==> src/rtl/rob_pkg.sv <==
// Shared recovery types and constants for the ROB recovery sequencer.
// Defaults here size the control block and the ROB entry layout.
package rob_pkg;

    localparam int DEF_WAYS = 2;
    localparam int DEF_REGS = 32;
    localparam int DEF_PRF  = 64;
    localparam int DEF_ROB  = 32;
    localparam int DEF_XLEN = 32;

    localparam int RESTORE_CYCLES = DEF_REGS / DEF_WAYS;
    localparam int ROB_IDX_W      = $clog2(DEF_ROB);

    typedef enum logic [1:0] {
        IDLE     = 2'd0,
        FLUSH    = 2'd1,
        RESTORE  = 2'd2,
        REDIRECT = 2'd3
    } recov_state_e;

    typedef struct packed {
        logic                        valid;
        logic                        done;
        logic                        mispredict;
        logic [$clog2(DEF_REGS)-1:0] dest_areg;
        logic [$clog2(DEF_PRF)-1:0]  dest_preg;
        logic [$clog2(DEF_PRF)-1:0]  old_preg;
        logic [DEF_XLEN-1:0]         target;
    } rob_entry;

endpackage

==> src/rtl/rob_recovery_ctrl.sv <==
// Mispredict recovery sequencer: flush, arch->spec map walk, free-list rebuild, fetch redirect.
// Latency nuke->redirect is 2+REGS/WAYS cycles; dispatch is throttled combinationally by ROB space.
module rob_recovery_ctrl
    import rob_pkg::*;
#(
    parameter int WAYS = DEF_WAYS,
    parameter int REGS = DEF_REGS,
    parameter int PRF  = DEF_PRF,
    parameter int ROB  = DEF_ROB,
    parameter int XLEN = DEF_XLEN
) (
    input  logic                              clk_i,
    input  logic                              rst_ni,
    input  logic                              commit_nuke_i,
    input  logic [XLEN-1:0]                   nuke_target_i,
    input  logic [$clog2(ROB):0]              rob_free_i,
    output logic [WAYS*$clog2(REGS)-1:0]      amt_rd_idx_o,
    input  logic [WAYS*$clog2(PRF)-1:0]       amt_rd_data_i,
    output logic [WAYS-1:0]                   mt_wr_en_o,
    output logic [WAYS*$clog2(REGS)-1:0]      mt_wr_idx_o,
    output logic [WAYS*$clog2(PRF)-1:0]       mt_wr_data_o,
    output logic                              flush_o,
    output logic                              fl_rebuild_o,
    output logic                              redirect_valid_o,
    output logic [XLEN-1:0]                   redirect_pc_o,
    output logic [$clog2(WAYS):0]             dispatch_slots_o,
    output logic                              busy_o,
    output logic [15:0]                       recover_count_o
);

    localparam int IW  = $clog2(REGS);
    localparam int PW  = $clog2(PRF);
    localparam int RFW = $clog2(ROB) + 1;
    localparam int SW  = $clog2(WAYS) + 1;

    localparam logic [IW-1:0]  LAST_IDX = IW'(REGS - WAYS);
    localparam logic [IW-1:0]  IDX_STEP = IW'(WAYS);
    localparam logic [RFW-1:0] WAYS_RF  = RFW'(WAYS);
    localparam logic [SW-1:0]  WAYS_SW  = SW'(WAYS);

    if (REGS % WAYS != 0) begin : g_bad_ways
        $error("rob_recovery_ctrl: REGS must be a multiple of WAYS");
    end

    recov_state_e    state_q;
    logic [IW-1:0]   restore_idx_q;
    logic [XLEN-1:0] target_q;
    logic [15:0]     count_q;
    logic [15:0]     count_d;
    logic            flush_q;
    logic            busy_q;
    logic            redirect_q;
    logic            restoring;

    assign count_d = (count_q == 16'hFFFF) ? count_q : count_q + 16'd1;

    // Nukes outside IDLE are unreachable in a legal pipeline and are dropped.
    always_ff @(posedge clk_i or negedge rst_ni) begin
        if (!rst_ni) begin
            state_q       <= IDLE;
            restore_idx_q <= '0;
            target_q      <= '0;
            count_q       <= '0;
            flush_q       <= 1'b0;
            busy_q        <= 1'b0;
            redirect_q    <= 1'b0;
        end else begin
            case (state_q)
                IDLE: begin
                    if (commit_nuke_i) begin
                        state_q       <= FLUSH;
                        target_q      <= nuke_target_i;
                        restore_idx_q <= '0;
                        count_q       <= count_d;
                        flush_q       <= 1'b1;
                        busy_q        <= 1'b1;
                    end
                end
                FLUSH: begin
                    state_q <= RESTORE;
                    flush_q <= 1'b0;
                end
                RESTORE: begin
                    if (restore_idx_q == LAST_IDX) begin
                        state_q    <= REDIRECT;
                        redirect_q <= 1'b1;
                    end else begin
                        restore_idx_q <= restore_idx_q + IDX_STEP;
                    end
                end
                REDIRECT: begin
                    state_q    <= IDLE;
                    redirect_q <= 1'b0;
                    busy_q     <= 1'b0;
                end
                default: state_q <= IDLE;
            endcase
        end
    end

    assign restoring = (state_q == RESTORE);

    // Walker: AMT read is same-cycle, so its data goes straight to the spec map write port.
    always_comb begin
        amt_rd_idx_o = '0;
        mt_wr_idx_o  = '0;
        mt_wr_data_o = '0;
        if (restoring) begin
            for (int w = 0; w < WAYS; w++) begin
                amt_rd_idx_o[w*IW +: IW] = restore_idx_q + IW'(w);
                mt_wr_idx_o[w*IW +: IW]  = restore_idx_q + IW'(w);
                mt_wr_data_o[w*PW +: PW] = amt_rd_data_i[w*PW +: PW];
            end
        end
    end

    assign mt_wr_en_o   = {WAYS{restoring}};
    assign fl_rebuild_o = restoring && (restore_idx_q == LAST_IDX);

    always_comb begin
        dispatch_slots_o = '0;
        if (rst_ni && !busy_q && !commit_nuke_i) begin
            dispatch_slots_o = (rob_free_i > WAYS_RF) ? WAYS_SW : rob_free_i[SW-1:0];
        end
    end

    assign flush_o          = flush_q;
    assign busy_o           = busy_q;
    assign redirect_valid_o = redirect_q;
    assign redirect_pc_o    = redirect_q ? target_q : '0;
    assign recover_count_o  = count_q;

endmodule
==> config.mk <==
export PLATFORM = asap7
export DESIGN_NAME = rob_recovery_ctrl
export DESIGN_NICKNAME = d
export VERILOG_FILES = /design/src/rtl/rob_pkg.sv /design/src/rtl/rob_recovery_ctrl.sv
export SDC_FILE = /design/constraint.sdc
export NUM_CORES = 1
export LEC_CHECK = 0
export ABC_AREA = 1
export BUFFER_PORTS_ARGS = -buffer_cell BUFx2_ASAP7_75t_R
export CAP_MARGIN = 20
export CORE_MARGIN = 1.2
export CORE_UTILIZATION = 40
export CORNER = TC
export DETAILED_ROUTE_END_ITERATION = 10
export PLACE_DENSITY = 0.63
export SLEW_MARGIN = 20
export SYNTH_ARGS = -nofsm -noshare
export SYNTH_HDL_FRONTEND = slang
export SYNTH_SLANG_ARGS = --single-unit
==> constraint.sdc <==
# times in ps, capacitances in fF
create_clock -name clk_i -period 580 [get_ports clk_i]
set_input_delay 58 -clock clk_i [delete_from_list [all_inputs] [get_ports clk_i]]
set_output_delay 58 -clock clk_i [all_outputs]
set_load 1 [all_outputs]
Yosys cells after proc, flatten, opt, wreduce, memory -nomap -nowiden:

Cells that the tools add are included.

* output and inout bits: 88
* bits in registers: 58
* bits of input ports: 53
* word-level logic and storage cells: 53

* $lt $le $gt $ge: 1
* $add $sub $neg: 3
* bitwise gates (word level): 1
* reductions and logical operators: 17
* muxes and demuxes: 16
* equality and inequality tests: 8

Operators by type and width (count)
* two-way mux 32 bit: 1
* adder 16 x 1 -> 16 bit (second input constant): 1
* == test 16 bit (second input constant): 1
* two-way mux 12 bit: 1
* two-way mux 10 bit: 1
* two-way mux 5 bit: 2
* one-hot mux 5 bit (2 select lines): 1
* AND reduction 2 bit: 5
* two-way mux 2 bit: 4
* one-hot mux 2 bit (4 select lines): 1
* nonzero test 2 bit: 4
* greater-than comparator 6 x 2 -> 1 bit (second input constant): 1
* one-hot mux 1 bit (2 select lines): 3
* AND reduction 3 bit: 2
* adder 5 x 1 -> 5 bit (second input constant): 1
* adder 5 x 2 -> 5 bit (second input constant): 1
* == test 5 bit (second input constant): 1
* == test 2 bit (second input constant): 2
* != test 2 bit (second input constant): 2
* logical AND 1 bit: 3
* == test 2 x 1 -> 1 bit (second input constant): 1
* zero test 1 bit: 2
* zero test 2 bit: 1
* two-way mux 1 bit: 2
* other kinds (2): 2

Longest topological paths before layout:

Gate-level depths: netlist of the first run.

* depth after elaboration: 4
* mapped depth: 8
* mapped depth without buffers: 7

Worst setup path before layout of the first run:

OpenSTA, ideal clock, no wires.

* path type: register -> register
* start: register count_q[2] (netlist: recover_count_o[2])
* end: register count_q[6] (netlist: recover_count_o[6])
* setup time: 18.9 ps
* path slack: 326.0 ps
* data required time: 561.1 ps
* stages on the path, launching flop included: 7
* clock period less this slack: 254.0 ps
* buffers on the path: 0
* data arrival time: 235.1 ps
* path through: DFFASRHQNx1 NOR2x1 NAND2x2 NOR2x2 NAND2x1 NAND2x1 XOR2x2

* cells in the longest elaborated chain, start to end: 3
* elaborated cells on any way between the ends: 4
* those cells by class: add/sub: 1; eq/ne: 1; bitwise: 1; reduce/logical: 1

Ends and longest elaborated chain
* from (decl): RTL line rob_recovery_ctrl.sv:48 `logic [15:0] count_q;`
* from (signal assigned): RTL line rob_recovery_ctrl.sv:74 `count_q <= count_d;`
* branches (longest 3 deep; another with adder 16 x 1 -> 16 bit)

Parallel ways; which one is timed is not known.
A chain may end at the register's enable or synchronous reset.

Worst setup path after layout of the first run:

* start: register state_q[1]
* end: output port fl_rebuild_o

* cells in the longest elaborated chain, start to end: 2

Ends and longest elaborated chain
* from (decl): RTL line rob_recovery_ctrl.sv:45 `recov_state_e state_q;`
* from (signal assigned): RTL line rob_recovery_ctrl.sv:60 `state_q <= IDLE;`
* from (signal assigned): RTL line rob_recovery_ctrl.sv:71 `state_q <= FLUSH;`
* from (signal assigned): RTL line rob_recovery_ctrl.sv:80 `state_q <= RESTORE;`
* == test 2 bit: RTL line rob_recovery_ctrl.sv:101 `assign restoring = (state_q == RESTORE);`
* logical AND 1 bit: RTL line rob_recovery_ctrl.sv:118 `assign fl_rebuild_o = restoring && (restore_idx_q == LAST_IDX);`
* to (decl): RTL line rob_recovery_ctrl.sv:23 `output logic fl_rebuild_o,`

No other way between the ends.

==> flow_summary.json, run 1 <==
{
  "tritoncts": "done",
  "synth-warning-count": 1,
  "io_pins": 141,
  "cts.sink_count": 57,
  "seq_power_share_pct": 40.9,
  "core_region_area_um2": 118,
  "setup-tns-final_ps": 0,
  "standard_cell_rows": 40,
  "rsz_0062_raised_after_global_routing": "no",
  "synth-main-ff-cell": "DFFASRHQNx1_ASAP7_75t_R",
  "worstPathBufferInverterCount": 2,
  "dr.max_layer_used": "M5",
  "finalNonFillerCells": 620,
  "dieArea_um2": 178,
  "gp_congestion": 0.516,
  "synth_top_area_cell": "DFFASRHQNx1_ASAP7_75t_R",
  "final.setup_skew_ps": 3.54,
  "crit_path_end_kind": "primary output",
  "critical-path-top-delay-family": "simple AND/OR/NAND/NOR gates",
  "wl_um": 1040,
  "detailed_route_iter0_violations": 59,
  "fp.dieH_um": 13.4,
  "power.switching_fraction_pct": 39.6,
  "timing.final.setup_violations": 0,
  "clock_power_share_pct": 17.3,
  "total_leakage_power_nw": 44.1,
  "synthCells": 357,
  "placed_cells": 603,
  "signal_arrival_time_at_the_worst_endpoint_ps": 325,
  "worst_path_max_delay_cell": "DFFASRHQNx1_ASAP7_75t_R",
  "vdd_drop_max_mv": 3.78,
  "synthMostInstantiatedCell": "NOR2x1_ASAP7_75t_R",
  "synth_area_um2": 48.0,
  "routed_wire_length_per_instance_um": 1.67,
  "cts.htree.levels": 3,
  "cts_inserted_buffers": 9,
  "cp_data_required_time_ps": 522,
  "total_setup_buffers_inserted_after_cts": 0,
  "maximum_number_of_pins_on_one_net_before_global_route_repair": 68,
  "ys_ff_latch": 57,
  "synth_top_cell_area_share_pct": 45.0,
  "synth-seq-area-share_pct": 45.0,
  "worst_pin_slew_ps": 219,
  "min_period_over_period_pct": 66.1,
  "run_status": "completed",
  "timing.critical_path.cells": "INVx1 > NAND2x2 > NOR2x1 > AND2x2 > BUFx2",
  "cp_slowest_stage_delay_ps": 70,
  "slew-limit-headroom_pct": 31.6,
  "route.layer.m2.wl_um": 402,
  "vias_in_the_first_global_route": 3402,
  "insertedDiodeCount": 0,
  "grt_first_pass_wirelength_um": 1640,
  "hpwlAfterDp_um": 813,
  "final-hold-violation-count": 0,
  "power_report.internal_total_mw": 0.331,
  "critical_path_class": "flip-flop to primary output",
  "antenna_left": 0,
  "final-max-slew-violation-count": 0,
  "area_delta_synth_final_pct": 30.2,
  "combPwrFrac_pct": 41.8,
  "asyncSetResetFlopFracSynth_pct": 100,
  "post_synth_num_cell_types": 24,
  "viasPerCell": 5.69,
  "grt.overflow.total": 0,
  "die_width_um": 13.4,
  "netSwitchingPower_mw": 0.217,
  "final_period_minus_worst_setup_slack_ps": 383,
  "critical_path.startpoint_type": "flip-flop",
  "cts-root-buf": "BUFx4_ASAP7_75t_R",
  "placement.io_buffers": 138,
  "clockBufferDepth": 2,
  "m4_wirelength_um": 91,
  "path_clk_slew_ps": 21,
  "layout-drive-gt1-share_pct": 34.3,
  "drc": 0,
  "clock_latency_ps": 61,
  "timing.fmax_mhz": 2610,
  "worst-path-max-fanout": 15,
  "timing.hold.worst.class": "input pin to async pin",
  "syn-mean-instance-area_um2": 0.135,
  "vias": 3530,
  "p_per_area_nw_per_um2": 8750,
  "drt-pass1-iter-count": 2,
  "wl_m3_um": 443,
  "initial_utilization_pct": 40.8,
  "drv_cap": 0,
  "nNetsFinal": 588,
  "synth.top_cells.by_count": "NOR2x1_ASAP7_75t_R (96), DFFASRHQNx1_ASAP7_75t_R (57), AO21x1_ASAP7_75t_R (39)",
  "synth_area_leaders": "DFFASRHQNx1_ASAP7_75t_R (45%), NOR2x1_ASAP7_75t_R (17%), AO21x1_ASAP7_75t_R (7.1%)",
  "gr_util_all_layers_pct": 7.15
}
-- area by class of cell --
class,count,area [um^2]
flip-flops and latches,57,21.6
well taps,80,2.33
inverters,34,1.55
clock buffers,11,1.33
repair buffers,142,10.4
tie cells,59,2.58
multi-input cells,232,22.3
clock inverters,5,0.437
fillers,668,55.3
-- registers in the layout, indices dropped and copies added (netlist names) --
name              cells
target_q             32
recover_count_o      16
restore_idx_q         4
state_q               2
busy_o                1
flush_o               1
redirect_valid_o      1
-- stage by stage --
step	setup slack [ps]	cell area (um^2)	utilization, %	hold WS (ps)	power (mW)
finish	197	62.5	53.1	6.95	0.547
global route	175	62.5	53.1	2.76	0.572
detailed placement	237	60.7	51.5	60.2	0.457
global placement	245	60.7	51.5	60.0	0.453
floorplan	326	50.5	-	36.8	0.412
CTS	194	62.5	53.1	5.03	0.551
-- cell usage in the layout (no fill, tap or decap), types with 3 or more instances in the layout --
master,netlist,layout
NAND2x1_ASAP7_75t_R,29,29
BUFx4_ASAP7_75t_R,0,9
TIEHIx1_ASAP7_75t_R,1,57
OAI21x1_ASAP7_75t_R,10,10
DFFASRHQNx1_ASAP7_75t_R,57,57
INVx1_ASAP7_75t_R,32,32
XOR2x2_ASAP7_75t_R,10,10
AND2x2_ASAP7_75t_R,7,7
NOR2x1_ASAP7_75t_R,96,96
BUFx2_ASAP7_75t_R,26,139
NOR3x1_ASAP7_75t_R,5,5
AO21x1_ASAP7_75t_R,39,39
AND3x1_ASAP7_75t_R,18,18
BUFx3_ASAP7_75t_R,5,3
AOI21x1_ASAP7_75t_R,6,6
OA21x2_ASAP7_75t_R,4,4
-- worst reg2reg max path, stage delays in order, from the launching register on --
cell                     delay (ps)
DFFASRHQNx1_ASAP7_75t_R         111
AND3x1_ASAP7_75t_R               60
BUFx3_ASAP7_75t_R                89
NOR2x1_ASAP7_75t_R               62
AO21x1_ASAP7_75t_R               28
-- metal layers --
layer / up-vias / track usage [%]
M7: - / 0
M6: 0 / 0
M3: 226 / 12.7
M4: 111 / 2.66
M1: 1390 / -
M5: 0 / 4.32
M2: 1803 / 15.9
-- logic make-up (layout without fill, tap and decap cells) --
logic type      Yosys count  after routing  share of synthesized area [%]
compound gates           59             59                           11.8
other cells               2             59                          0.182
buf+inv                  66            192                           8.38
flops                    57             57                           45.0
simple gates            163            163                           31.3
xor+xnor                 10             10                           3.34
-- power by group through the flow --
stage / Sequential, mW / Combinational (mW) / Clock, mW
final: 0.224 / 0.229 / 0.0945
after floorplan: 0.215 / 0.197 / 0
after global routing: 0.228 / 0.243 / 0.101
after global placement: 0.227 / 0.227 / 0
after CTS: 0.224 / 0.231 / 0.0958
after detailed placement: 0.227 / 0.230 / 0
-- final timing paths --
path | slack, ps | cells after the start | endpoint | from
min | 7 | 2 | target_q[12] | rst_ni
min in group clk_i | 14 | 2 | target_q[25] | nuke_target_i[25]
max | 197 | 5 | fl_rebuild_o | state_q[1]
max reg2reg | 224 | 4 | target_q[6] | state_q[0]
min reg2reg | 63 | 1 | recover_count_o[15] | recover_count_o[15]
max in group asynchronous | 464 | 3 | restore_idx_q[2] | rst_ni
-- repair_timing --
action | in CTS | in global routing
hold buffers | 1 | 0
resized for setup | 0 | 0
endpoints found under the hold margin | 6 | 0
endpoints found under the setup margin | 0 | 0
Note: power is estimated with default switching activity, not from simulation.
==> run 2, diff against run 1 <==
==> constraint.sdc (replaced) <==
# times in ps, capacitances in fF
create_clock -name clk_i -period 390 [get_ports clk_i]
set_input_delay 39 -clock clk_i [delete_from_list [all_inputs] [get_ports clk_i]]
set_output_delay 39 -clock clk_i [all_outputs]
set_load 1 [all_outputs]
==> flow_summary.json, run 2 (synthesis results as in run 1) <==
{
  "tritoncts": "done",
  "antenna_left": 0,
  "io_pins": 141,
  "detailed_route_iter0_violations": 79,
  "drt-pass1-iter-count": 3,
  "die_width_um": 13.4,
  "nNetsFinal": 622,
  "cts.hold.buffers_added": 34,
  "layout-drive-gt1-share_pct": 38.0,
  "final_period_minus_worst_setup_slack_ps": 360,
  "layout.cells.most_common_list": "BUFx2_ASAP7_75t_R (173), NOR2x1_ASAP7_75t_R (96), DFFASRHQNx1_ASAP7_75t_R (57), TIEHIx1_ASAP7_75t_R (57), AO21x1_ASAP7_75t_R (39)",
  "finalInstanceArea_um2": 65.1,
  "clockBufferDepth": 2,
  "insertedDiodeCount": 0,
  "critical_path.reg2reg.startpoint": "state_q[0]",
  "total_leakage_power_nw": 46.7,
  "critical_path.startpoint_type": "flip-flop",
  "viasPerCell": 5.60,
  "grt_first_pass_wirelength_um": 1700,
  "wl_um": 1070,
  "dieArea_um2": 178,
  "p_per_area_nw_per_um2": 12700,
  "routed_wire_length_per_instance_um": 1.64,
  "run_status": "completed",
  "r2r_depth": 5,
  "layout.cells.most_common": "BUFx2_ASAP7_75t_R",
  "crit_path_end_kind": "primary output",
  "drc": 0,
  "netSwitchingPower_mw": 0.314,
  "vdd_drop_max_mv": 5.40,
  "seq_power_share_pct": 39.6,
  "worst-path-max-fanout": 15,
  "total_power_mw": 0.825,
  "maximum_number_of_pins_on_one_net_before_global_route_repair": 68,
  "min_period_over_period_pct": 92.3,
  "standard_cell_rows": 40,
  "placedInstanceArea_um2": 60.8,
  "placement.io_buffers": 138,
  "route.layer.m2.wl_um": 398,
  "setup-tns-final_ps": 0,
  "clock_latency_ps": 61,
  "drv_cap": 0,
  "m4_wirelength_um": 88,
  "gp_congestion": 0.522,
  "timing.hold.worst.class": "input pin to async pin",
  "gr_util_all_layers_pct": 7.32,
  "grt.overflow.total": 0,
  "vias": 3656,
  "register_to_register_setup_slack_ps": 101,
  "timing.final.setup_violations": 0,
  "cts-root-buf": "BUFx4_ASAP7_75t_R",
  "slew-limit-headroom_pct": 52.7,
  "core_region_area_um2": 118,
  "power.switching_fraction_pct": 38.1,
  "largest_register_ff_count": 32,
  "path_clk_slew_ps": 19,
  "clock_power_share_pct": 17.5,
  "signal_arrival_time_at_the_worst_endpoint_ps": 321,
  "placement.setup.worst_slack_ps": 96.8,
  "final-max-slew-violation-count": 0,
  "timing.fmax_mhz": 2780,
  "rr_endpoint": "target_q[6]",
  "final.setup_skew_ps": 3.79,
  "wl_m3_um": 498,
  "hpwlAfterDp_um": 810,
  "cts.sink_count": 57,
  "final-hold-violation-count": 0,
  "area_delta_synth_final_pct": 35.6,
  "initial_utilization_pct": 40.8,
  "largest_register": "target_q",
  "cts.htree.levels": 3,
  "vias_in_the_first_global_route": 3554,
  "cts.repair.resized": 0,
  "fp.dieH_um": 13.4,
  "rsz_0062_raised_after_global_routing": "no",
  "critical_path_class": "flip-flop to primary output",
  "cts_inserted_buffers": 9,
  "combPwrFrac_pct": 42.9,
  "cp_data_required_time_ps": 351,
  "power_report.internal_total_mw": 0.511,
  "worst_pin_slew_ps": 151,
  "total_setup_buffers_inserted_after_cts": 0,
  "postLayoutSetupSlackWorst_ps": 30.2
}
==> run 2: changes by cell type in the layout (fill, tap and decap cells not counted), sizes merged <==
cell | previous run | this run
BUF | 153 | 190
INV | 39 | 35
==> run 2: final cells by class <==
| type | count | area, um^2 |
|---|---|---|
| clock buffers | 14 | 1.75 |
| clock inverters | 1 | 0.0729 |
| fillers | 685 | 52.7 |
| inverters | 34 | 1.55 |
| multi-input cells | 232 | 22.3 |
| flip-flops and latches | 57 | 21.6 |
| well taps | 80 | 2.33 |
| tie cells | 59 | 2.58 |
| repair buffers | 176 | 12.9 |
==> run 2: power by group through the flow <==
stage | registers [mW] | logic, mW | clock network (mW)
4_1_cts | 0.328 | 0.357 | 0.148
6_report | 0.327 | 0.354 | 0.145
3_3_place_gp | 0.330 | 0.346 | 0
3_5_place_dp | 0.332 | 0.349 | 0
5_1_grt | 0.333 | 0.375 | 0.154
2_1_floorplan | 0.320 | 0.293 | 0
==> run 2: worst max path at each step <==
stage	endpoint	startpoint	depth (start not counted)	slack, ps
after floorplan	recover_count_o[6]	recover_count_o[2]	6	136
after global placement	fl_rebuild_o	state_q[1]	5	104
after detailed placement	fl_rebuild_o	state_q[1]	5	97
after CTS	fl_rebuild_o	state_q[1]	5	27
after global routing	fl_rebuild_o	state_q[1]	5	13
final	fl_rebuild_o	state_q[1]	5	30
==> run 2: critical path, stage by stage (launching register included) <==
cell and delay (ps):
DFFASRHQNx1_ASAP7_75t_R 71, INVx1_ASAP7_75t_R 57, NAND2x2_ASAP7_75t_R 53, NOR2x1_ASAP7_75t_R 30, AND2x2_ASAP7_75t_R 29, BUFx2_ASAP7_75t_R 20
==> run 2: through the flow <==
stage	util, %	hold WS [ps]	cells
5_1_grt	55.3	9.91	653
2_1_floorplan	-	17.8	414
6_report	55.3	12.1	653
3_3_place_gp	51.6	41.2	604
3_5_place_dp	51.6	41.9	604
4_1_cts	55.3	11.3	653
==> run 2: metal layers <==
layer	vias up	track usage [%]	share of wire, %
M3	212	13.7	46
M1	1457	-	-
M4	97	2.53	8.2
M6	0	0	0
M7	-	0	0
M5	0	4.11	8.2
M2	1890	15.8	37
